[config.mk]
export PLATFORM = asap7
export DESIGN_NAME = rram_readout_buffer
export DESIGN_NICKNAME = d
export VERILOG_FILES = /design/src/rtl/rram_readout_buffer.sv
export SDC_FILE = /design/constraint.sdc
export NUM_CORES = 1
export LEC_CHECK = 0
export BUFFER_PORTS_ARGS = -buffer_cell BUFx2_ASAP7_75t_R
export CORE_MARGIN = 1.2
export CORE_UTILIZATION = 45
export CORNER = WC
export CTS_CLUSTER_SIZE = 8
export DETAILED_ROUTE_END_ITERATION = 7
export GPL_TIMING_DRIVEN = 0
export PLACE_DENSITY = 0.67
export SYNTH_ARGS = -nofsm -noshare
export SYNTH_HDL_FRONTEND = slang
export SYNTH_SLANG_ARGS = --single-unit
export TNS_END_PERCENT = 10
[constraint.sdc]
# times in ps, capacitances in fF
create_clock -name clk -period 1120 [get_ports clk]
set_input_delay 224 -clock clk [delete_from_list [all_inputs] [get_ports clk]]
set_output_delay 224 -clock clk [all_outputs]
set_load 1 [all_outputs]
[src/rtl/rram_readout_buffer.sv]
// RRAM readout buffer: captures ADC/CSA results from the array controller into a
// tagged result FIFO and exposes it through a small Wishbone register window.
module rram_readout_buffer #(
    parameter int unsigned DEPTH     = 8,
    parameter logic [31:0] BASE_ADDR = 32'h3000_0100
) (
    input  logic        clk,
    input  logic        rst,
    input  logic        ENABLE_ADC,
    input  logic [1:0]  CLK_EN_ADC,
    input  logic        SAEN_CSA,
    input  logic [15:0] ADC_OUT0,
    input  logic [15:0] ADC_OUT1,
    input  logic [15:0] ADC_OUT2,
    input  logic [15:0] CSA,
    input  logic        wbs_cyc_i,
    input  logic        wbs_stb_i,
    input  logic        wbs_we_i,
    input  logic [31:0] wbs_adr_i,
    input  logic [31:0] wbs_dat_i,
    output logic [31:0] wbs_dat_o,
    output logic        wbs_ack_o,
    output logic        irq
);

    localparam int unsigned AW = (DEPTH > 1) ? $clog2(DEPTH) : 1;

    // Capture edge detection
    logic adc_cond, adc_prev, adc_evt;
    logic csa_prev, csa_evt;

    // ADC decode
    logic [31:0] adc_word;
    logic [5:0]  adc_sum;
    logic        adc_bubble;

    // FIFO state
    logic [32:0]   mem [DEPTH];
    logic [AW-1:0] wr_ptr, rd_ptr;
    logic [5:0]    count;
    logic          full, empty;
    logic [32:0]   head;
    logic          head_tag;

    // Control / status
    logic       irq_en;
    logic       overflow;
    logic       bubble_err;
    logic [5:0] last_sum;

    // Wishbone decode
    logic [31:0] offset;
    logic        in_win, req, wr_ctrl, flush, clr_err, pop;
    logic [31:0] rd_data;
    logic [31:0] status;

    // Push path
    logic        push_req, do_push, ovf_set;
    logic [32:0] push_data;

    logic unused_dat;
    assign unused_dat = ^wbs_dat_i[31:3];

    assign adc_cond = ENABLE_ADC & (CLK_EN_ADC == 2'b11);
    assign adc_evt  = adc_cond & ~adc_prev;
    assign csa_evt  = SAEN_CSA & ~csa_prev;

    // Column code is the popcount even for bubbled patterns; the bubble is only flagged.
    always_comb begin
        adc_word   = '0;
        adc_sum    = '0;
        adc_bubble = 1'b0;
        for (int unsigned c = 0; c < 16; c++) begin
            adc_word[2*c +: 2] = {1'b0, ADC_OUT0[c]} + {1'b0, ADC_OUT1[c]} + {1'b0, ADC_OUT2[c]};
            adc_sum            = adc_sum + {4'b0, adc_word[2*c +: 2]};
            adc_bubble         = adc_bubble | (ADC_OUT2[c] & ~ADC_OUT1[c])
                                            | (ADC_OUT1[c] & ~ADC_OUT0[c]);
        end
    end

    assign full     = (count == 6'(DEPTH));
    assign empty    = (count == 6'd0);
    assign head     = mem[rd_ptr];
    assign head_tag = ~empty & head[32];

    // Unsigned wrap makes addresses below BASE_ADDR fall outside the window too.
    assign offset  = wbs_adr_i - BASE_ADDR;
    assign in_win  = (offset < 32'd16);
    assign req     = wbs_cyc_i & wbs_stb_i & ~wbs_ack_o & in_win;
    assign wr_ctrl = req & wbs_we_i & (offset[3:0] == 4'h8);
    assign flush   = wr_ctrl & wbs_dat_i[1];
    assign clr_err = wr_ctrl & wbs_dat_i[2];
    assign pop     = req & ~wbs_we_i & (offset[3:0] == 4'h0) & ~empty;

    assign status = {16'h0, 2'b00, count, 3'b000, head_tag, bubble_err, overflow, full, empty};

    always_comb begin
        rd_data = '0;
        if (!wbs_we_i) begin
            case (offset[3:0])
                4'h0:    rd_data = empty ? 32'h0 : head[31:0];
                4'h4:    rd_data = status;
                4'h8:    rd_data = {31'h0, irq_en};
                4'hC:    rd_data = {26'h0, last_sum};
                default: rd_data = '0;
            endcase
        end
    end

    // ADC wins a same-cycle collision; the CSA result is lost and flagged.
    always_comb begin
        push_req  = adc_evt | csa_evt;
        push_data = adc_evt ? {1'b1, adc_word} : {1'b0, 16'h0, CSA};
        do_push   = push_req & ~flush & (~full | pop);
        ovf_set   = ~flush & ((adc_evt & csa_evt) | (push_req & full & ~pop));
    end

    assign irq = irq_en & ~empty;

    always_ff @(posedge clk) begin
        if (rst) begin
            adc_prev   <= 1'b0;
            csa_prev   <= 1'b0;
            wr_ptr     <= '0;
            rd_ptr     <= '0;
            count      <= '0;
            overflow   <= 1'b0;
            bubble_err <= 1'b0;
            irq_en     <= 1'b0;
            last_sum   <= '0;
            wbs_ack_o  <= 1'b0;
            wbs_dat_o  <= '0;
        end else begin
            adc_prev  <= adc_cond;
            csa_prev  <= SAEN_CSA;
            wbs_ack_o <= req;
            if (req) begin
                wbs_dat_o <= rd_data;
            end
            if (wr_ctrl) begin
                irq_en <= wbs_dat_i[0];
            end

            // Clear first so an error arriving in the same cycle is not lost.
            if (clr_err) begin
                overflow   <= 1'b0;
                bubble_err <= 1'b0;
            end
            if (ovf_set) begin
                overflow <= 1'b1;
            end
            if (adc_evt) begin
                last_sum <= adc_sum;
                if (adc_bubble) begin
                    bubble_err <= 1'b1;
                end
            end

            if (flush) begin
                wr_ptr <= '0;
                rd_ptr <= '0;
                count  <= '0;
            end else begin
                if (do_push) begin
                    wr_ptr <= wr_ptr + 1'b1;
                end
                if (pop) begin
                    rd_ptr <= rd_ptr + 1'b1;
                end
                count <= count + {5'b0, do_push} - {5'b0, pop};
            end
        end
    end

    always_ff @(posedge clk) begin
        if (do_push) begin
            mem[wr_ptr] <= push_data;
        end
    end

endmodule
[asap7_excerpts/config.mk]
# Some lines of asap7/config.mk
# The design's config.mk overrides what is set with ?=.
export DONT_USE_CELLS          = *x1p*_ASAP7* *xp*_ASAP7*
export DONT_USE_CELLS          += SDF* ICG*
export MIN_ROUTING_LAYER       ?= M2
export MIN_CLK_ROUTING_LAYER   ?= M4
export MAX_ROUTING_LAYER       ?= M7
[asap7_excerpts/tech.lef]
# Some lines of asap7/lef/asap7_tech_1x_201209.lef
LAYER M1
  TYPE ROUTING ;
  DIRECTION VERTICAL ;
  PITCH 0.036 ;
  WIDTH 0.018 ;
END M1
LAYER M2
  TYPE ROUTING ;
  DIRECTION HORIZONTAL ;
  WIDTH 0.018 ;
  PITCH 0.045 0.036 ;
END M2
LAYER M3
  TYPE ROUTING ;
  DIRECTION VERTICAL ;
  PITCH 0.036 ;
  WIDTH 0.018 ;
END M3
LAYER M4
  TYPE ROUTING ;
  DIRECTION HORIZONTAL ;
  PITCH 0.048 ;
  WIDTH 0.024 ;
END M4
LAYER M5
  TYPE ROUTING ;
  DIRECTION VERTICAL ;
  PITCH 0.048 ;
  WIDTH 0.024 ;
END M5
LAYER M6
  TYPE ROUTING ;
  DIRECTION HORIZONTAL ;
  PITCH 0.064 ;
  WIDTH 0.032 ;
END M6
LAYER M7
  TYPE ROUTING ;
  DIRECTION VERTICAL ;
  PITCH 0.064 ;
  WIDTH 0.032 ;
  TYPE ROUTING ;
  DIRECTION VERTICAL ;
END M7
# Some lines of asap7/lef/asap7sc7p5t_28_R_1x_220121a.lef
SITE asap7sc7p5t
  CLASS CORE ;
  SIZE 0.054 BY 0.270 ;
END asap7sc7p5t
[asap7_excerpts/setRC.tcl]
# Some lines of asap7/setRC.tcl
# Resistance in kohm and capacitance in fF, per um of wire. Final timing uses extracted values instead.
set_layer_rc -layer M2 -resistance 4.62311E-02 -capacitance 1.84542E-01
set_layer_rc -layer M3 -resistance 3.63251E-02 -capacitance 1.53955E-01
set_layer_rc -layer M4 -resistance 2.03083E-02 -capacitance 1.89434E-01
set_layer_rc -layer M5 -resistance 1.93005E-02 -capacitance 1.71593E-01
set_layer_rc -layer M6 -resistance 1.18619E-02 -capacitance 1.76146E-01
set_layer_rc -layer M7 -resistance 1.25311E-02 -capacitance 1.47030E-01
set_wire_rc -signal -resistance 3.23151E-02 -capacitance 1.73323E-01
set_wire_rc -clock -resistance 5.13971E-02 -capacitance 1.44549E-01
[asap7_excerpts/cells.lib]
/* An excerpt, not the whole library; the values are those that the flow read. It holds, for a
   selection of cell families, the type with the most instances after synthesis (run 1). Some cells
   of the worst setup path after synthesis (run 1) are included. Some of that path's arcs have their
   delay table, in full. Of an arc's conditions, only those that set its delay on the path are kept.
   All files have the units and conditions of the first. Other cells, attributes and tables are
   omitted. */
/* asap7/lib/NLDM/asap7sc7p5t_AO_RVT_SS_nldm_211120.lib.gz */
library (asap7sc7p5t_AO_RVT_SS_nldm_211120) {
  delay_model : table_lookup;
  capacitive_load_unit (1,ff);
  leakage_power_unit : "1pW";
  time_unit : "1ps";
  voltage_unit : "1V";
  input_threshold_pct_fall : 50;
  input_threshold_pct_rise : 50;
  nom_temperature : 100;
  nom_voltage : 0.63;
  output_threshold_pct_fall : 50;
  output_threshold_pct_rise : 50;
  slew_lower_threshold_pct_fall : 10;
  slew_lower_threshold_pct_rise : 10;
  slew_upper_threshold_pct_fall : 90;
  slew_upper_threshold_pct_rise : 90;
  operating_conditions (PVT_0P63V_100C) {
    process : 1;
    temperature : 100;
    voltage : 0.63;
  }
  lu_table_template (delay_template_7x7_x1) {
    variable_1 : input_net_transition;
    variable_2 : total_output_net_capacitance;
  }
  cell (AO21x1_ASAP7_75t_R) {
    area : 0.08748;
    pin (Y) {
      direction : output;
      function : "(A1 * A2) + (B)";
      timing () {
        related_pin : "B";
        timing_sense : positive_unate;
        timing_type : combinational;
        when : "(!A1 * A2)";
        cell_fall (delay_template_7x7_x1) {
          index_1 ("5, 10, 20, 40, 80, 160, 320");
          index_2 ("0.72, 1.44, 2.88, 5.76, 11.52, 23.04, 46.08");
          values ( \
            "31.2939, 35.9284, 43.8623, 58.3496, 86.4216, 142.189, 253.517", \
            "32.5565, 37.1781, 45.1118, 59.6041, 87.6796, 143.442, 254.774", \
            "34.9007, 39.5338, 47.4676, 61.9615, 90.0488, 145.816, 257.153", \
            "39.6074, 44.2429, 52.202, 66.7101, 94.7986, 150.574, 261.908", \
            "46.4002, 51.3717, 59.6695, 74.382, 102.516, 158.295, 269.628", \
            "56.1711, 61.4026, 69.9784, 84.9869, 113.421, 169.265, 280.581", \
            "69.7435, 75.4813, 84.6152, 100.108, 128.731, 184.926, 296.471" \
          );
        }
      }
    }
    pin (A1) {
      direction : input;
      capacitance : 0.514506;
    }
    pin (A2) {
      direction : input;
      capacitance : 0.528252;
    }
    pin (B) {
      direction : input;
      capacitance : 0.529141;
    }
  }
  cell (AOI21x1_ASAP7_75t_R) {
    area : 0.11664;
    leakage_power () {
      value : 1808.77;
    }
    pin (Y) {
      direction : output;
      function : "(!A1 * !B) + (!A2 * !B)";
    }
    pin (A1) {
      direction : input;
      capacitance : 1.02945;
    }
    pin (A2) {
      direction : input;
      capacitance : 0.885352;
    }
    pin (B) {
      direction : input;
      capacitance : 1.06635;
    }
  }
}
/* asap7/lib/NLDM/asap7sc7p5t_INVBUF_RVT_SS_nldm_220122.lib.gz */
library (asap7sc7p5t_INVBUF_RVT_SS_nldm_211120) {
  lu_table_template (delay_template_7x7_x1) {
    variable_1 : input_net_transition;
    variable_2 : total_output_net_capacitance;
  }
  cell (INVx1_ASAP7_75t_R) {
    area : 0.04374;
    leakage_power () {
      value : 707.158;
    }
    pin (Y) {
      direction : output;
      function : "!A";
      timing () {
        related_pin : "A";
        timing_sense : negative_unate;
        timing_type : combinational;
        cell_fall (delay_template_7x7_x1) {
          index_1 ("5, 10, 20, 40, 80, 160, 320");
          index_2 ("0.72, 1.44, 2.88, 5.76, 11.52, 23.04, 46.08");
          values ( \
            "8.10077, 11.6397, 18.61, 32.5206, 60.4052, 116.053, 227.272", \
            "10.0385, 13.475, 20.5114, 34.4091, 62.2385, 117.783, 229.035", \
            "13.3213, 17.2632, 24.2587, 38.2193, 66.037, 121.527, 232.688", \
            "17.9629, 23.5335, 31.9242, 45.8725, 73.6283, 129.002, 240.03", \
            "24.2246, 32.2549, 44.0278, 61.344, 89.3587, 144.255, 254.776", \
            "32.7812, 43.8698, 60.0924, 84.6722, 119.795, 176.055, 286.655", \
            "43.8774, 59.4999, 82.2933, 116.631, 166.354, 236.966, 349.355" \
          );
        }
      }
    }
    pin (A) {
      direction : input;
      capacitance : 0.578766;
    }
  }
}
/* asap7/lib/NLDM/asap7sc7p5t_OA_RVT_SS_nldm_211120.lib.gz */
library (asap7sc7p5t_OA_RVT_SS_nldm_211120) {
  lu_table_template (delay_template_7x7_x1) {
    variable_1 : input_net_transition;
    variable_2 : total_output_net_capacitance;
  }
  cell (OA211x2_ASAP7_75t_R) {
    area : 0.11664;
    pin (Y) {
      direction : output;
      function : "(A1 * B * C) + (A2 * B * C)";
      timing () {
        related_pin : "B";
        timing_sense : positive_unate;
        timing_type : combinational;
        when : "(A1 * !A2 * C)";
        cell_rise (delay_template_7x7_x1) {
          index_1 ("5, 10, 20, 40, 80, 160, 320");
          index_2 ("1.44, 2.88, 5.76, 11.52, 23.04, 46.08, 92.16");
          values ( \
            "38.8606, 45.3558, 56.3004, 75.8177, 113.157, 187.057, 334.455", \
            "40.259, 46.7814, 57.7156, 77.2451, 114.58, 188.487, 335.882", \
            "42.9015, 49.4173, 60.3467, 79.8734, 117.222, 191.123, 338.524", \
            "48.0849, 54.5806, 65.5004, 85.0264, 122.377, 196.284, 343.685", \
            "56.939, 63.5229, 74.5486, 94.1304, 131.513, 205.408, 352.821", \
            "69.511, 76.3504, 87.5727, 107.378, 145.106, 218.968, 366.325", \
            "85.0829, 92.5913, 104.281, 124.368, 161.913, 236.003, 383.517" \
          );
        }
      }
    }
    pin (A1) {
      direction : input;
      capacitance : 0.452518;
    }
    pin (A2) {
      direction : input;
      capacitance : 0.481403;
    }
    pin (B) {
      direction : input;
      capacitance : 0.364942;
    }
    pin (C) {
      direction : input;
      capacitance : 0.375156;
    }
  }
}
/* asap7/lib/NLDM/asap7sc7p5t_SEQ_RVT_SS_nldm_220123.lib */
library (asap7sc7p5t_SEQ_RVT_SS_nldm_220123) {
  cell (DFFHQNx1_ASAP7_75t_R) {
    area : 0.2916;
    leakage_power () {
      value : 3148.24;
    }
    pin (QN) {
      direction : output;
      function : "IQN";
    }
    pin (CLK) {
      direction : input;
      capacitance : 0.446638;
    }
    pin (D) {
      direction : input;
      capacitance : 0.524726;
    }
    ff (IQN,IQNN) {
      clocked_on : "CLK";
      next_state : "!D";
    }
  }
}
## Word level (Yosys, flattened, before mapping)

Memories as Yosys holds them, arrays and structs flattened. A register that Yosys moved wholly into a read port is not among the register bits.
Cells that the tools add are included.

| cells by class | value |
|---|---|
| $add $sub $neg | 52 |
| magnitude comparators | 1 |
| eq/ne operators | 5 |
| muxes and demuxes | 13 |
| bitwise logic cells | 127 |
| reduce and logical (&&, ||, !) cells | 4 |

Operator list:

| kind | number |
|---|---|
| $pmux 32 s4 | 1 |
| $add 6x2->6 | 11 |
| $mux 32 | 2 |
| $and 1x1->1 | 53 |
| $not 1->1 | 40 |
| $or 1x1->1 | 34 |
| $mux 33 | 1 |
| $add 1x1->2 | 16 |
| $add 2x1->2 | 16 |
| $lt 32x5->1 const B | 1 |
| $sub 32x30->32 const B | 1 |
| $eq 4x4->1 const B | 2 |
| $mux 1 | 7 |
| $add 3x1->3 const B | 2 |
| $add 5x2->6 | 1 |
| $add 6x1->6 | 1 |
| $eq 6x4->1 const B | 1 |
| $logic_not 6->1 | 1 |
| $mux 3 | 2 |
| $sub 6x1->6 | 1 |
| $add 4x2->5 | 1 |
| $add 3x2->4 | 1 |
| $eq 4x3->1 const B | 1 |
| $logic_not 4->1 | 1 |
| other kinds (4) | 4 |

| word-level totals | value |
|---|---|
| bits in registers | 56 |
| memory bits (writable) | 264 |
| output and inout port bits | 34 |
| memories kept | 1 |

Memory list:

| memory | words | width | read ports | clocked after memory_dff | write ports | line | source |
|---|---|---|---|---|---|---|---|
| mem | 8 | 33 | 1 | 1 | 1 | 38 | `logic [32:0] mem [DEPTH];` |

## Logic depth before layout (Yosys ltp)

Gate-level depths: netlist (run 1).

| logic depth | value |
|---|---|
| depth after elaboration | 35 |
| mapped depth | 22 |
| mapped depth without buffers | 21 |

## Worst setup path before layout (run 1)

Ideal clock, no wire load.

| timing path | value |
|---|---|
| path type | input to register |
| from | input ADC_OUT1[9] |
| to | register last_sum[4] |
| library setup time | 27.6 ps |
| data arrival time | 1190.3 ps |
| setup slack | -97.8 ps |
| stages | 22 |
| cell sequence | INVx1 FAx1 INVx1 FAx1 INVx1 FAx1 INVx1 FAx1 INVx1 NOR2x1 AO21x1 FAx1 INVx1 AND3x1 FAx1 INVx1 FAx1 INVx1 FAx1 NAND2x1 OA211x2 BUFx2 |

| on the way | value |
|---|---|
| word-level cells in the longest chain between the ends | 9 |

RTL lines:

| item | line | source |
|---|---|---|
| from (decl) | 13 | `input logic [15:0] ADC_OUT1,` |
| $add 1x1->2 | 74 | `adc_word[2*c +: 2] = {1'b0, ADC_OUT0[c]} + {1'b0, ADC_OUT1[c]} + {1'b0, ADC_OUT2[c]};` |
| $add 2x1->2 | 74 |  |
| $add 6x2->6 (7 in series) | 75 | `adc_sum = adc_sum + {4'b0, adc_word[2*c +: 2]};` |
| to (signal assigned) | 153 | `last_sum <= adc_sum;` |
| to (decl) | 49 | `logic [5:0] last_sum;` |

No other way between the ends.
A chain may end at the register's enable or synchronous reset.

## Worst setup path after layout (run 1)

| timing path | value |
|---|---|
| from | input ADC_OUT0[1] |
| to | register last_sum[4] |

| on the way | value |
|---|---|
| word-level cells in the longest chain between the ends | 17 |

RTL lines:

| item | line | source |
|---|---|---|
| from (decl) | 12 | `input logic [15:0] ADC_OUT0,` |
| $add 1x1->2 | 74 |  |
| $add 2x1->2 | 74 |  |
| $add 2x2->3 | 75 |  |
| $add 3x2->4 | 75 |  |
| $add 4x2->5 | 75 |  |
| $add 5x2->6 | 75 |  |
| $add 6x2->6 (11 in series) | 75 |  |

No other way between the ends.

## Cells and area after synthesis (run 1), for the excerpt's cell types

Instances and area:

| cell type | number | area (µm²) |
|---|---|---|
| DFFHQNx1 | 323 | 94.187 |
| INVx1 | 269 | 11.766 |
| AOI21x1 | 212 | 24.728 |
| OA211x2 | 126 | 14.697 |
| AO21x1 | 88 | 7.698 |
| other types (34) | 1018 | 99.552 |
| total | 2036 | 252.628 |

## Slew, load and delay along the worst setup path after synthesis (run 1)

Ideal clock, no wire load.

| launch | value |
|---|---|
| path type | input to register |
| input arrival | 224.0 ps |

Arc by arc:

| cell type | timing arc | transitions | input transition (ps) | load capacitance (fF) | arc delay (ps) | arrival at the output (ps) |
|---|---|---|---|---|---|---|
| INVx1 | A->Y | rise->fall | 0.0 | 2.37 | 14.3 | 238.3 |
| FAx1 | B->CON | fall->rise | 25.8 | 3.32 | 71.0 | 309.3 |
| FAx1 | CON->SN | rise->fall | 123.7 | 2.02 | 54.5 | 363.8 |
| INVx1 | A->Y | fall->rise | 73.2 | 1.84 | 38.1 | 401.9 |
| FAx1 | B->CON | rise->fall | 45.9 | 1.68 | 44.6 | 446.5 |
| FAx1 | CON->SN | fall->rise | 54.2 | 0.58 | 29.1 | 475.6 |
| INVx1 | A->Y | rise->fall | 53.9 | 1.84 | 29.2 | 504.9 |
| FAx1 | B->CON | fall->rise | 31.1 | 1.84 | 53.4 | 558.2 |
| FAx1 | CON->SN | rise->fall | 87.4 | 0.58 | 31.3 | 589.5 |
| INVx1 | A->Y | fall->rise | 41.4 | 1.39 | 26.7 | 616.2 |
| FAx1 | CI->SN | rise->fall | 31.2 | 1.48 | 86.7 | 702.9 |
| INVx1 | A->Y | fall->rise | 63.5 | 0.91 | 26.2 | 729.2 |
| NOR2x1 | A->Y | rise->fall | 31.3 | 0.53 | 19.8 | 749.0 |
| AO21x1 | B->Y | fall->fall | 18.1 | 1.68 | 40.4 | 789.4 |
| FAx1 | A->SN | fall->fall | 25.3 | 0.58 | 59.1 | 848.5 |
| INVx1 | A->Y | fall->rise | 36.3 | 1.61 | 26.8 | 875.3 |
| AND3x1 | A->Y | rise->rise | 32.5 | 1.90 | 49.2 | 924.4 |
| FAx1 | CI->CON | rise->fall | 38.9 | 0.58 | 30.0 | 954.4 |
| INVx1 | A->Y | fall->rise | 34.4 | 1.39 | 24.5 | 978.9 |
| FAx1 | CI->CON | rise->fall | 29.3 | 0.58 | 26.8 | 1005.7 |
| INVx1 | A->Y | fall->rise | 34.1 | 1.39 | 24.4 | 1030.1 |
| FAx1 | CI->SN | rise->fall | 29.2 | 0.89 | 68.2 | 1098.3 |
| NAND2x1 | A->Y | fall->rise | 49.8 | 0.36 | 26.4 | 1124.7 |
| OA211x2 | B->Y | rise->rise | 25.8 | 0.51 | 40.2 | 1164.9 |
| BUFx2 | A->Y | rise->rise | 16.8 | 0.52 | 25.4 | 1190.3 |

| at the end point | value |
|---|---|
| data arrival time | 1190.3 ps |
| required time | 1092.4 ps |
| setup slack | -97.8 ps |

==> results.toml, run 1 <==
[clock_tree]
cts_tree = "done"
numCtsBuffers = 46
cts_sinks = 323
clock_path_buffers = 3
clock_latency_ps = 138
cts_hold_buf = 0
cts_root_buffer = "BUFx8"
clk_pin_slew_worst_paths_ps = 15
htreeDepth = 2

[finish]
post-route-util_pct = 51.8
area_growth_pct = 13.6
drive_gt1_share_pct = 34.5
regArea_um2 = 94.2
fillers = 2789
nets = 2432
num_antenna_cells = 0
instances_no_fill = 2428
multi_input_area_um2 = 134

[critical_path]
slowest_delay_ps = 107
required_ps = 1227
worstSetupPathType = "in2reg"
critPathCaptureType = "flip-flop"
worstPathCellList = "BUFx3 -> INVx2 -> FAx1 -> FAx1 -> INVx1 -> FAx1 -> INVx1 -> FAx1 -> INVx1 -> FAx1 -> INVx1 -> FAx1 -> INVx1 -> AND3x2 -> FAx1 -> INVx1 -> FAx1 -> INVx1 -> FAx1 -> NAND2x1 -> OA211x2"
cpMaxStageDelayCell = "FAx1"
crit_family = "adder cells"
path_buf_inv = 9
worstSetupStartpointType = "input port"
cpMostUsedCell = "FAx1"
cp.arrival_ps = 1185
crit_fanout = 2

[yosys]
synth.most_common_cell = "DFFHQNx1"
ys_top_cells_by_count = "323 x DFFHQNx1, 269 x INVx1, 212 x AOI21x1"
yosys_register_bits = 323
synth-async-reset-ratio_pct = 0
yosys_warnings = 1
synthTopCellsByArea = "DFFHQNx1 37%, AOI21x1 9.8%, AND3x1 6.7%, OA211x2 5.8%, INVx1 4.7%"
ys_seq_area_share_pct = 37.3
netlist_area_um2 = 253
synth_cell_types = 39
synth_top_area_share_pct = 37.3
synth_nets = 2216
ys.flop_type = "DFFHQNx1"
synthCells = 2036
avgSynthCellArea_um2 = 0.124
synth.largest_area_cell = "DFFHQNx1"

[placement]
place_congestion = 0.579
post-dp-hpwl_mm = 5.16
dp.cells = 2350
port_buffers = 140

[timing]
finalSetupViolCount = 0
worst_pin_slew_ps = 173
fin_crit_sh_pct = 96.2
hold_viol_final = 0
maxSlewViolCount = 0
fmax_mhz = 928
skew_ps = 14.4
slew_headroom_pct = 46.0
rsz0062_at_grt = "true"
final.min_clock_period_ps = 1078

[outcome]
status = "complete, no violations"

[worst_hold_path]
hold_class = "reg2reg"

[grt]
grt_max_degree = 12
grt_pass1_vias = 17300
grt_pass1_wl_mm = 9.88
grt_overflow = 0
grtUsageTotal_pct = 11.6

[pwr]
power_density_mw_per_mm2 = 3790
p_leak_uw = 3.65
vdd_drop_max_mv = 2.13

[route]
drc = 0
wl_per_cell_um = 2.74
drt_iter0_drc = 310
dr_total_vias = 19200
vias_per_cell = 7.92
dr.pass1.iters = 4
antenna_left = 0
routed_wl_mm = 6.66

[floorplan]
num_rows = 87
die_h_um = 26.1
dieWidth_um = 26.1
io_pins = 171
die_area_um2 = 681
coreArea_um2 = 554
start_util_pct = 45.6

[job]
maxCapViolCount = 0
layer usage:
| metal | track usage (%) | vias up | share of wire [%] | wire length, um |
|---|---|---|---|---|
| M5 | 1.88 | 2 | 2.0 | 135 |
| M4 | 4.17 | 142 | 13 | 896 |
| M2 | 28.1 | 10600 | 38 | 2550 |
| M1 | - | 7186 | - | - |
| M7 | 0 | - | 0 | 0 |
| M6 | 0 | 0 | 0 | 0 |
| M3 | 22.8 | 1356 | 46 | 3070 |
registers in the layout, summed over array words and instances, names as in the netlist, 3 cells and up, named ones only:
name / flops
mem: 264
count: 6
wr_ptr: 3
last_sum: 6
wbs_dat_o: 32
rd_ptr: 3
cells by family (layout without fill, tap and decap cells):
| family | after synthesis | in the layout | synth area share (%) |
|---|---|---|---|
| AND/OR/NAND/NOR | 631 | 631 | 22.4 |
| AO/OA/AOI/OAI | 594 | 594 | 26.1 |
| buffers and inverters | 429 | 647 | 9.76 |
| flip-flops | 323 | 323 | 37.3 |
| adder cells (fa/ha/maj) | 46 | 46 | 3.63 |
| XOR/XNOR | 13 | 13 | 0.825 |
final cells by class:
cell class | instances | share of cell area [%]
Sequential cell | 323 | 32.8
Buffer | 159 | 4.47
Timing Repair Buffer | 169 | 4.58
Clock buffer | 50 | 5.38
Multi-Input combinational cell | 1284 | 46.6
Tap cell | 174 | 1.77
Inverter | 269 | 4.34
repair_timing:
| action | CTS | global route |
|---|---|---|
| gates resized for setup | 6 | 53 |
| pin swaps | 20 | 29 |
| setup buffers | 19 | 10 |
| endpoints found under the setup margin | 3 | 3 |
final timing paths:
check | startpoint | endpoint | slack (ps) | cells after the start
min reg2reg | mem[5][28] | mem[5][28] | 75 | 1
max | ADC_OUT0[1] | last_sum[4] | 42 | 21
min | mem[5][28] | mem[5][28] | 75 | 1
max reg2reg | wbs_ack_o | count[4] | 401 | 12
stage by stage:
stage          setup TNS [ps]  total power [uW]  instance area, um^2  setup slack [ps]  hold slack, ps
2_1_floorplan            -103               690                  253             -67.9            73.1
3_3_place_gp             -625               736                  268              -208            74.6
3_5_place_dp             -682               740                  268              -221            75.5
4_1_cts                     0              1090                  285              2.67            75.7
5_1_grt                 -4.72              1120                  287             -4.72            77.0
6_report                    0              1090                  287              42.0            75.1
power by group:
part	leakage (uW)	switching [uW]	internal, uW	total [uW]
Clock	0.338	114	228	342
Sequential	1.00	42.7	374	418
Combinational	2.31	163	162	327
Total	3.65	319	764	1090
worst register-to-register path, stage by stage, from the launching register on:
cell and delay [ps]:
DFFHQNx1 88, NAND2x1 19, OR5x1 72, OR5x1 98, OR3x1 64, BUFx2 54, AO21x1 56, AO21x1 44
FAx1 58, NOR2x1 36, AO21x1 39, XNOR2x2 43, AND2x2 27
cells in the final DEF (no fill, tap or decap), types with 11 or more instances in the layout:
master and n:
AND2x2 97, FAx1 43, AND4x1 28, OAI21x1 52, BUFx6f 11, AND3x1 192, OA211x2 126, OR2x2 20
DFFHQNx1 323, AO21x1 88, BUFx3 33, NOR2x1 29, AO21x2 13, INVx1 241, OA21x2 84, BUFx16f 44
NAND2x1 124, AOI21x1 212, INVx2 20, BUFx2 273, OR3x1 120
Power figures use the tool's default switching activity.
==> run 2: changes to the inputs <==
--- a/config.mk
+++ b/config.mk
@@ -9,10 +9,12 @@
 export CORE_MARGIN = 1.2
 export CORE_UTILIZATION = 45
 export CORNER = WC
+export CTS_BUF_LIST = BUFx4_ASAP7_75t_R BUFx8_ASAP7_75t_R
 export CTS_CLUSTER_SIZE = 8
 export DETAILED_ROUTE_END_ITERATION = 7
 export GPL_TIMING_DRIVEN = 0
 export PLACE_DENSITY = 0.67
+export SETUP_SLACK_MARGIN = 5.0
 export SYNTH_ARGS = -nofsm -noshare
 export SYNTH_HDL_FRONTEND = slang
 export SYNTH_SLANG_ARGS = --single-unit
==> results.toml, run 2 (same netlist as run 1, synthesis figures left out) <==
[timing]
rsz0062_at_grt = "true"
maxSlewViolCount = 0
holdWs_ps = 75.4
fin_crit_sh_pct = 96.9
final.min_clock_period_ps = 1085
fmax_mhz = 921
skew_ps = 8.54
hold_viol_final = 0
worst_pin_slew_ps = 175
finalSetupViolCount = 0
fin_ws_ps = 34.6
slew_headroom_pct = 45.4

[floorplan]
dieWidth_um = 26.1
die_area_um2 = 681
io_pins = 171
die_h_um = 26.1
start_util_pct = 45.6
coreArea_um2 = 554
num_rows = 87

[worst_hold_path]
hold_class = "reg2reg"
whs_path_depth = 1

[grt]
grt_overflow = 0
grt_pass1_vias = 17300
grt_pass1_wl_mm = 9.87
grtUsageTotal_pct = 11.6
grt_max_degree = 12

[critical_path]
cpMostUsedCell = "FAx1"
slowest_delay_ps = 98
r2r_cells = 12
cpMaxStageDelayCell = "FAx1"
worstSetupPathType = "in2reg"
critPathCaptureType = "flip-flop"
worstSetupStartpointType = "input port"
worstPathCellList = "BUFx4f -> INVx3 -> FAx1 -> INVx1 -> FAx1 -> INVx1 -> FAx1 -> INVx1 -> FAx1 -> INVx1 -> NOR2x1 -> AO21x1 -> FAx1 -> INVx1 -> AND3x2 -> FAx1 -> INVx1 -> FAx1 -> INVx1 -> FAx1 -> NAND2x1 -> OA211x2"
cp.arrival_ps = 1185
crit_fanout = 2
required_ps = 1219

[pwr]
seqPwrFrac_pct = 43.6
p_clk_share_pct = 22.5
internal_power_uw = 655
vdd_drop_max_mv = 1.91
sw_frac_of_total_pct = 31.0
power_density_mw_per_mm2 = 3400
combPwrFrac_pct = 33.9
power.total_uw = 955
p_leak_uw = 3.48
p_switching_uw = 296

[finish]
fin_area_um2 = 281
top_register = "mem"
drive_gt1_share_pct = 34.6
final_cell_mix = "323 x DFFHQNx1, 272 x BUFx2, 241 x INVx1"
post-route-util_pct = 50.6
largest_register_ff_count = 264
nets = 2432
num_antenna_cells = 0
area_growth_pct = 11.1
largest_registers = "mem x264, wbs_dat_o x32"
final_common_cell = "DFFHQNx1"

[clock_tree]
clock_path_buffers = 3
numCtsBuffers = 46
cts_sinks = 323
cts_hold_buf = 0
clk_pin_slew_worst_paths_ps = 20
cts_root_buffer = "BUFx8"
cts_tree = "done"
htreeDepth = 2
clock_latency_ps = 124

[route]
wl_per_cell_um = 2.73
drc = 0
m2Wirelength_mm = 2.56
dr_total_vias = 19200
vias_per_cell = 7.90
m4WireLength_um = 872
dr.pass1.iters = 4
drt_iter0_drc = 359
m3_length_mm = 3.08
antenna_left = 0
routed_wl_mm = 6.65

[placement]
place_congestion = 0.579
post-dp-hpwl_mm = 5.16
place_area_um2 = 268
pre_cts_slack_ps = -221
port_buffers = 140

[outcome]
status = "complete, no violations"

[job]
maxCapViolCount = 0
==> run 2: changes by cell type in the layout (fill, tap and decap cells not counted) <==
cell,delta
BUFx16f,-44
BUFx2,-1
BUFx24,-1
BUFx3,+1
BUFx4,+5
BUFx8,+44
==> run 2: final cells by class <==
| type | instances | area, um^2 |
|---|---|---|
| Inverter | 269 | 12.5 |
| Fill cell | 2834 | 274 |
| Timing Repair Buffer | 169 | 13.2 |
| Buffer | 159 | 12.8 |
| Sequential cell | 323 | 94.2 |
| Clock buffer | 54 | 9.08 |
| Multi-Input combinational cell | 1284 | 134 |
| Tap cell | 174 | 5.07 |
==> run 2: per-layer routing <==
layer	track usage (%)	vias to the layer above	share of wire [%]
M4	3.74	141	13
M6	0	0	0
M3	22.8	1294	46
M2	28.0	10600	38
M1	-	7190	-
M5	2.17	2	2.1
M7	0	-	0
==> run 2: metrics by stage <==
| step | cells | TNS [ps] |
|---|---|---|
| 6_report | 2432 | 0 |
| 2_1_floorplan | 2036 | -103 |
| 3_5_place_dp | 2350 | -682 |
| 5_1_grt | 2432 | -30.1 |
| 3_3_place_gp | 2350 | -625 |
| 4_1_cts | 2422 | 0 |
==> run 2: worst paths after layout <==
check / from / slack [ps] / end
min: mem[5][28] / 75 / mem[5][28]
min reg2reg: mem[5][28] / 75 / mem[5][28]
max: ADC_OUT2[0] / 35 / last_sum[4]
max reg2reg: wbs_ack_o / 405 / count[4]
==> run 2: power by group through the flow <==
stage	Sequential [uW]	Clock [uW]	Combinational, uW
global route	420	224	344
detailed placement	425	0	315
finish	416	215	324
floorplan	419	0	271
global placement	424	0	313
CTS	416	215	324
==> run 2: what timing repair did <==
item / in CTS / in global routing
gates cloned: 0 / 0
gates resized for setup: 6 / 54
setup buffers: 19 / 10
pin swaps: 21 / 29
setup endpoints to repair: 3 / 3
==> run 2: critical path: cells and delay by family <==
family	cells	cell delay, ps
AOI/OAI and AO/OA	2	80
adders and majority gates	8	537
buffers and inverters	9	247
and+or+nand+nor	3	93
==> run 3: changes to the inputs <==
--- a/config.mk
+++ b/config.mk
@@ -13,6 +13,7 @@
 export CTS_CLUSTER_SIZE = 8
 export DETAILED_ROUTE_END_ITERATION = 7
 export GPL_TIMING_DRIVEN = 0
+export MAX_ROUTING_LAYER = M5
 export PLACE_DENSITY = 0.67
 export SETUP_SLACK_MARGIN = 5.0
 export SYNTH_ARGS = -nofsm -noshare
==> results.toml, run 3 (same netlist as run 1, synthesis figures left out) <==
[outcome]
status = "complete, no violations"

[critical_path]
r2r_start = "wbs_ack_o"
critPathCaptureType = "flip-flop"
cp.arrival_ps = 1184
reg2reg_to = "count[4]"
crit_fanout = 2
required_ps = 1219
worstSetupPathType = "in2reg"
r2r_slack_ps = 405
worstSetupStartpointType = "input port"
r2r_cells = 12

[finish]
num_antenna_cells = 0
final_cell_mix = "323 x DFFHQNx1, 272 x BUFx2, 242 x INVx1"
top_register = "mem"
fin_area_um2 = 281
largest_registers = "mem x264, wbs_dat_o x32"
area_growth_pct = 11.1
drive_gt1_share_pct = 34.5
final_common_cell = "DFFHQNx1"
nets = 2432
largest_register_ff_count = 264
fillers = 2833

[clock_tree]
numCtsBuffers = 46
clock_latency_ps = 124
clock_path_buffers = 3
htreeDepth = 2
cts_root_buffer = "BUFx8"
cts_sinks = 323
clk_pin_slew_worst_paths_ps = 20
cts_tree = "done"

[timing]
worst_pin_slew_ps = 175
finalSetupViolCount = 0
slew_headroom_pct = 45.3
fin_ws_ps = 34.8
fin_crit_sh_pct = 96.9
maxSlewViolCount = 0
rsz0062_at_grt = "true"
skew_ps = 8.31
hold_viol_final = 0
final.min_clock_period_ps = 1085
fmax_mhz = 922

[worst_hold_path]
hp-start = "mem[5][28]"
hold_class = "reg2reg"
whs_path_depth = 1
min_to = "mem[5][28]"

[placement]
post-dp-hpwl_mm = 5.16
place_congestion = 0.641
pre_cts_slack_ps = -221
place_area_um2 = 268
port_buffers = 140

[floorplan]
num_rows = 87
io_pins = 171
start_util_pct = 45.6
dieWidth_um = 26.1
coreArea_um2 = 554
die_h_um = 26.1
die_area_um2 = 681

[route]
m3_length_mm = 3.06
dr.pass1.iters = 4
dr_total_vias = 18900
vias_per_cell = 7.76
antenna_left = 0
m2Wirelength_mm = 2.57
drc = 0
wl_per_cell_um = 2.72
m4WireLength_um = 849
routed_wl_mm = 6.62
drt_iter0_drc = 354

[job]
maxCapViolCount = 0

[grt]
grt_overflow = 0
grt_pass1_wl_mm = 9.87
grtUsageTotal_pct = 15.2
grt_max_degree = 12
grt_pass1_vias = 17300

[pwr]
vdd_drop_max_mv = 1.91
power_density_mw_per_mm2 = 3400
p_leak_uw = 3.48
run 3: what timing repair did:
action,CTS,global route
setup endpoints to repair,3,3
pin swaps,21,29
gates resized for setup,6,53
hold buffers,0,0
setup buffers,19,10
hold endpoints to repair,0,0
run 3: worst max path at each step:
stage	startpoint	endpoint	slack [ps]	cells after the start
6_report	ADC_OUT1[13]	last_sum[4]	35	21
5_1_grt	ADC_OUT1[7]	last_sum[4]	-16	22
4_1_cts	ADC_OUT0[3]	last_sum[4]	17	22
3_5_place_dp	ADC_OUT0[9]	last_sum[4]	-221	23
3_3_place_gp	ADC_OUT0[9]	last_sum[4]	-208	23
2_1_floorplan	ADC_OUT0[9]	last_sum[4]	-68	22
run 3: through the flow:
stage	util [%]	TNS, ps	total power, uW	hold WS [ps]	instances
after floorplan	-	-103	690	73.1	2036
after global placement	48.4	-625	736	74.6	2350
after detailed placement	48.4	-682	740	75.5	2350
after CTS	50.3	0	954	76.0	2422
after global routing	50.6	-30.7	988	77.2	2432
final	50.6	0	954	75.5	2432
run 3: where the power goes:
group          leakage [uW]  switching [uW]  internal (uW)
combinational          2.31             160            162
clock                 0.170            92.9            121
sequential             1.00            42.6            372
run 3: final cells by class:
| type | instances | area (um^2) | area share [%] |
|---|---|---|---|
| multi-input cells | 1284 | 134 | 47.7 |
| flip-flops and latches | 323 | 94.2 | 33.6 |
| repair buffers | 169 | 13.2 | 4.69 |
| plain buffers | 159 | 12.8 | 4.57 |
| inverters | 269 | 12.4 | 4.43 |
| clock buffers | 54 | 9.08 | 3.24 |
| well taps | 174 | 5.07 | 1.81 |
run 3: routing by layer:
layer	part of all wire, %	global-route usage [%]
M7	0	-
M6	0	-
M5	2.1	2.16
M4	13	3.62
M3	46	22.8
M2	39	28.2
run 3: critical path, cell delays in order:
cell     delay [ps]
BUFx2            21
INVx1            18
FAx1            114
INVx1            42
FAx1             79
INVx1            30
FAx1             47
FAx1             77
INVx1            33
FAx1             64
INVx1            32
FAx1             72
INVx1            27
AND3x2           52
FAx1             28
INVx1            27
FAx1             28
INVx1            28
FAx1             74
NAND2x1          23
OA211x2          41
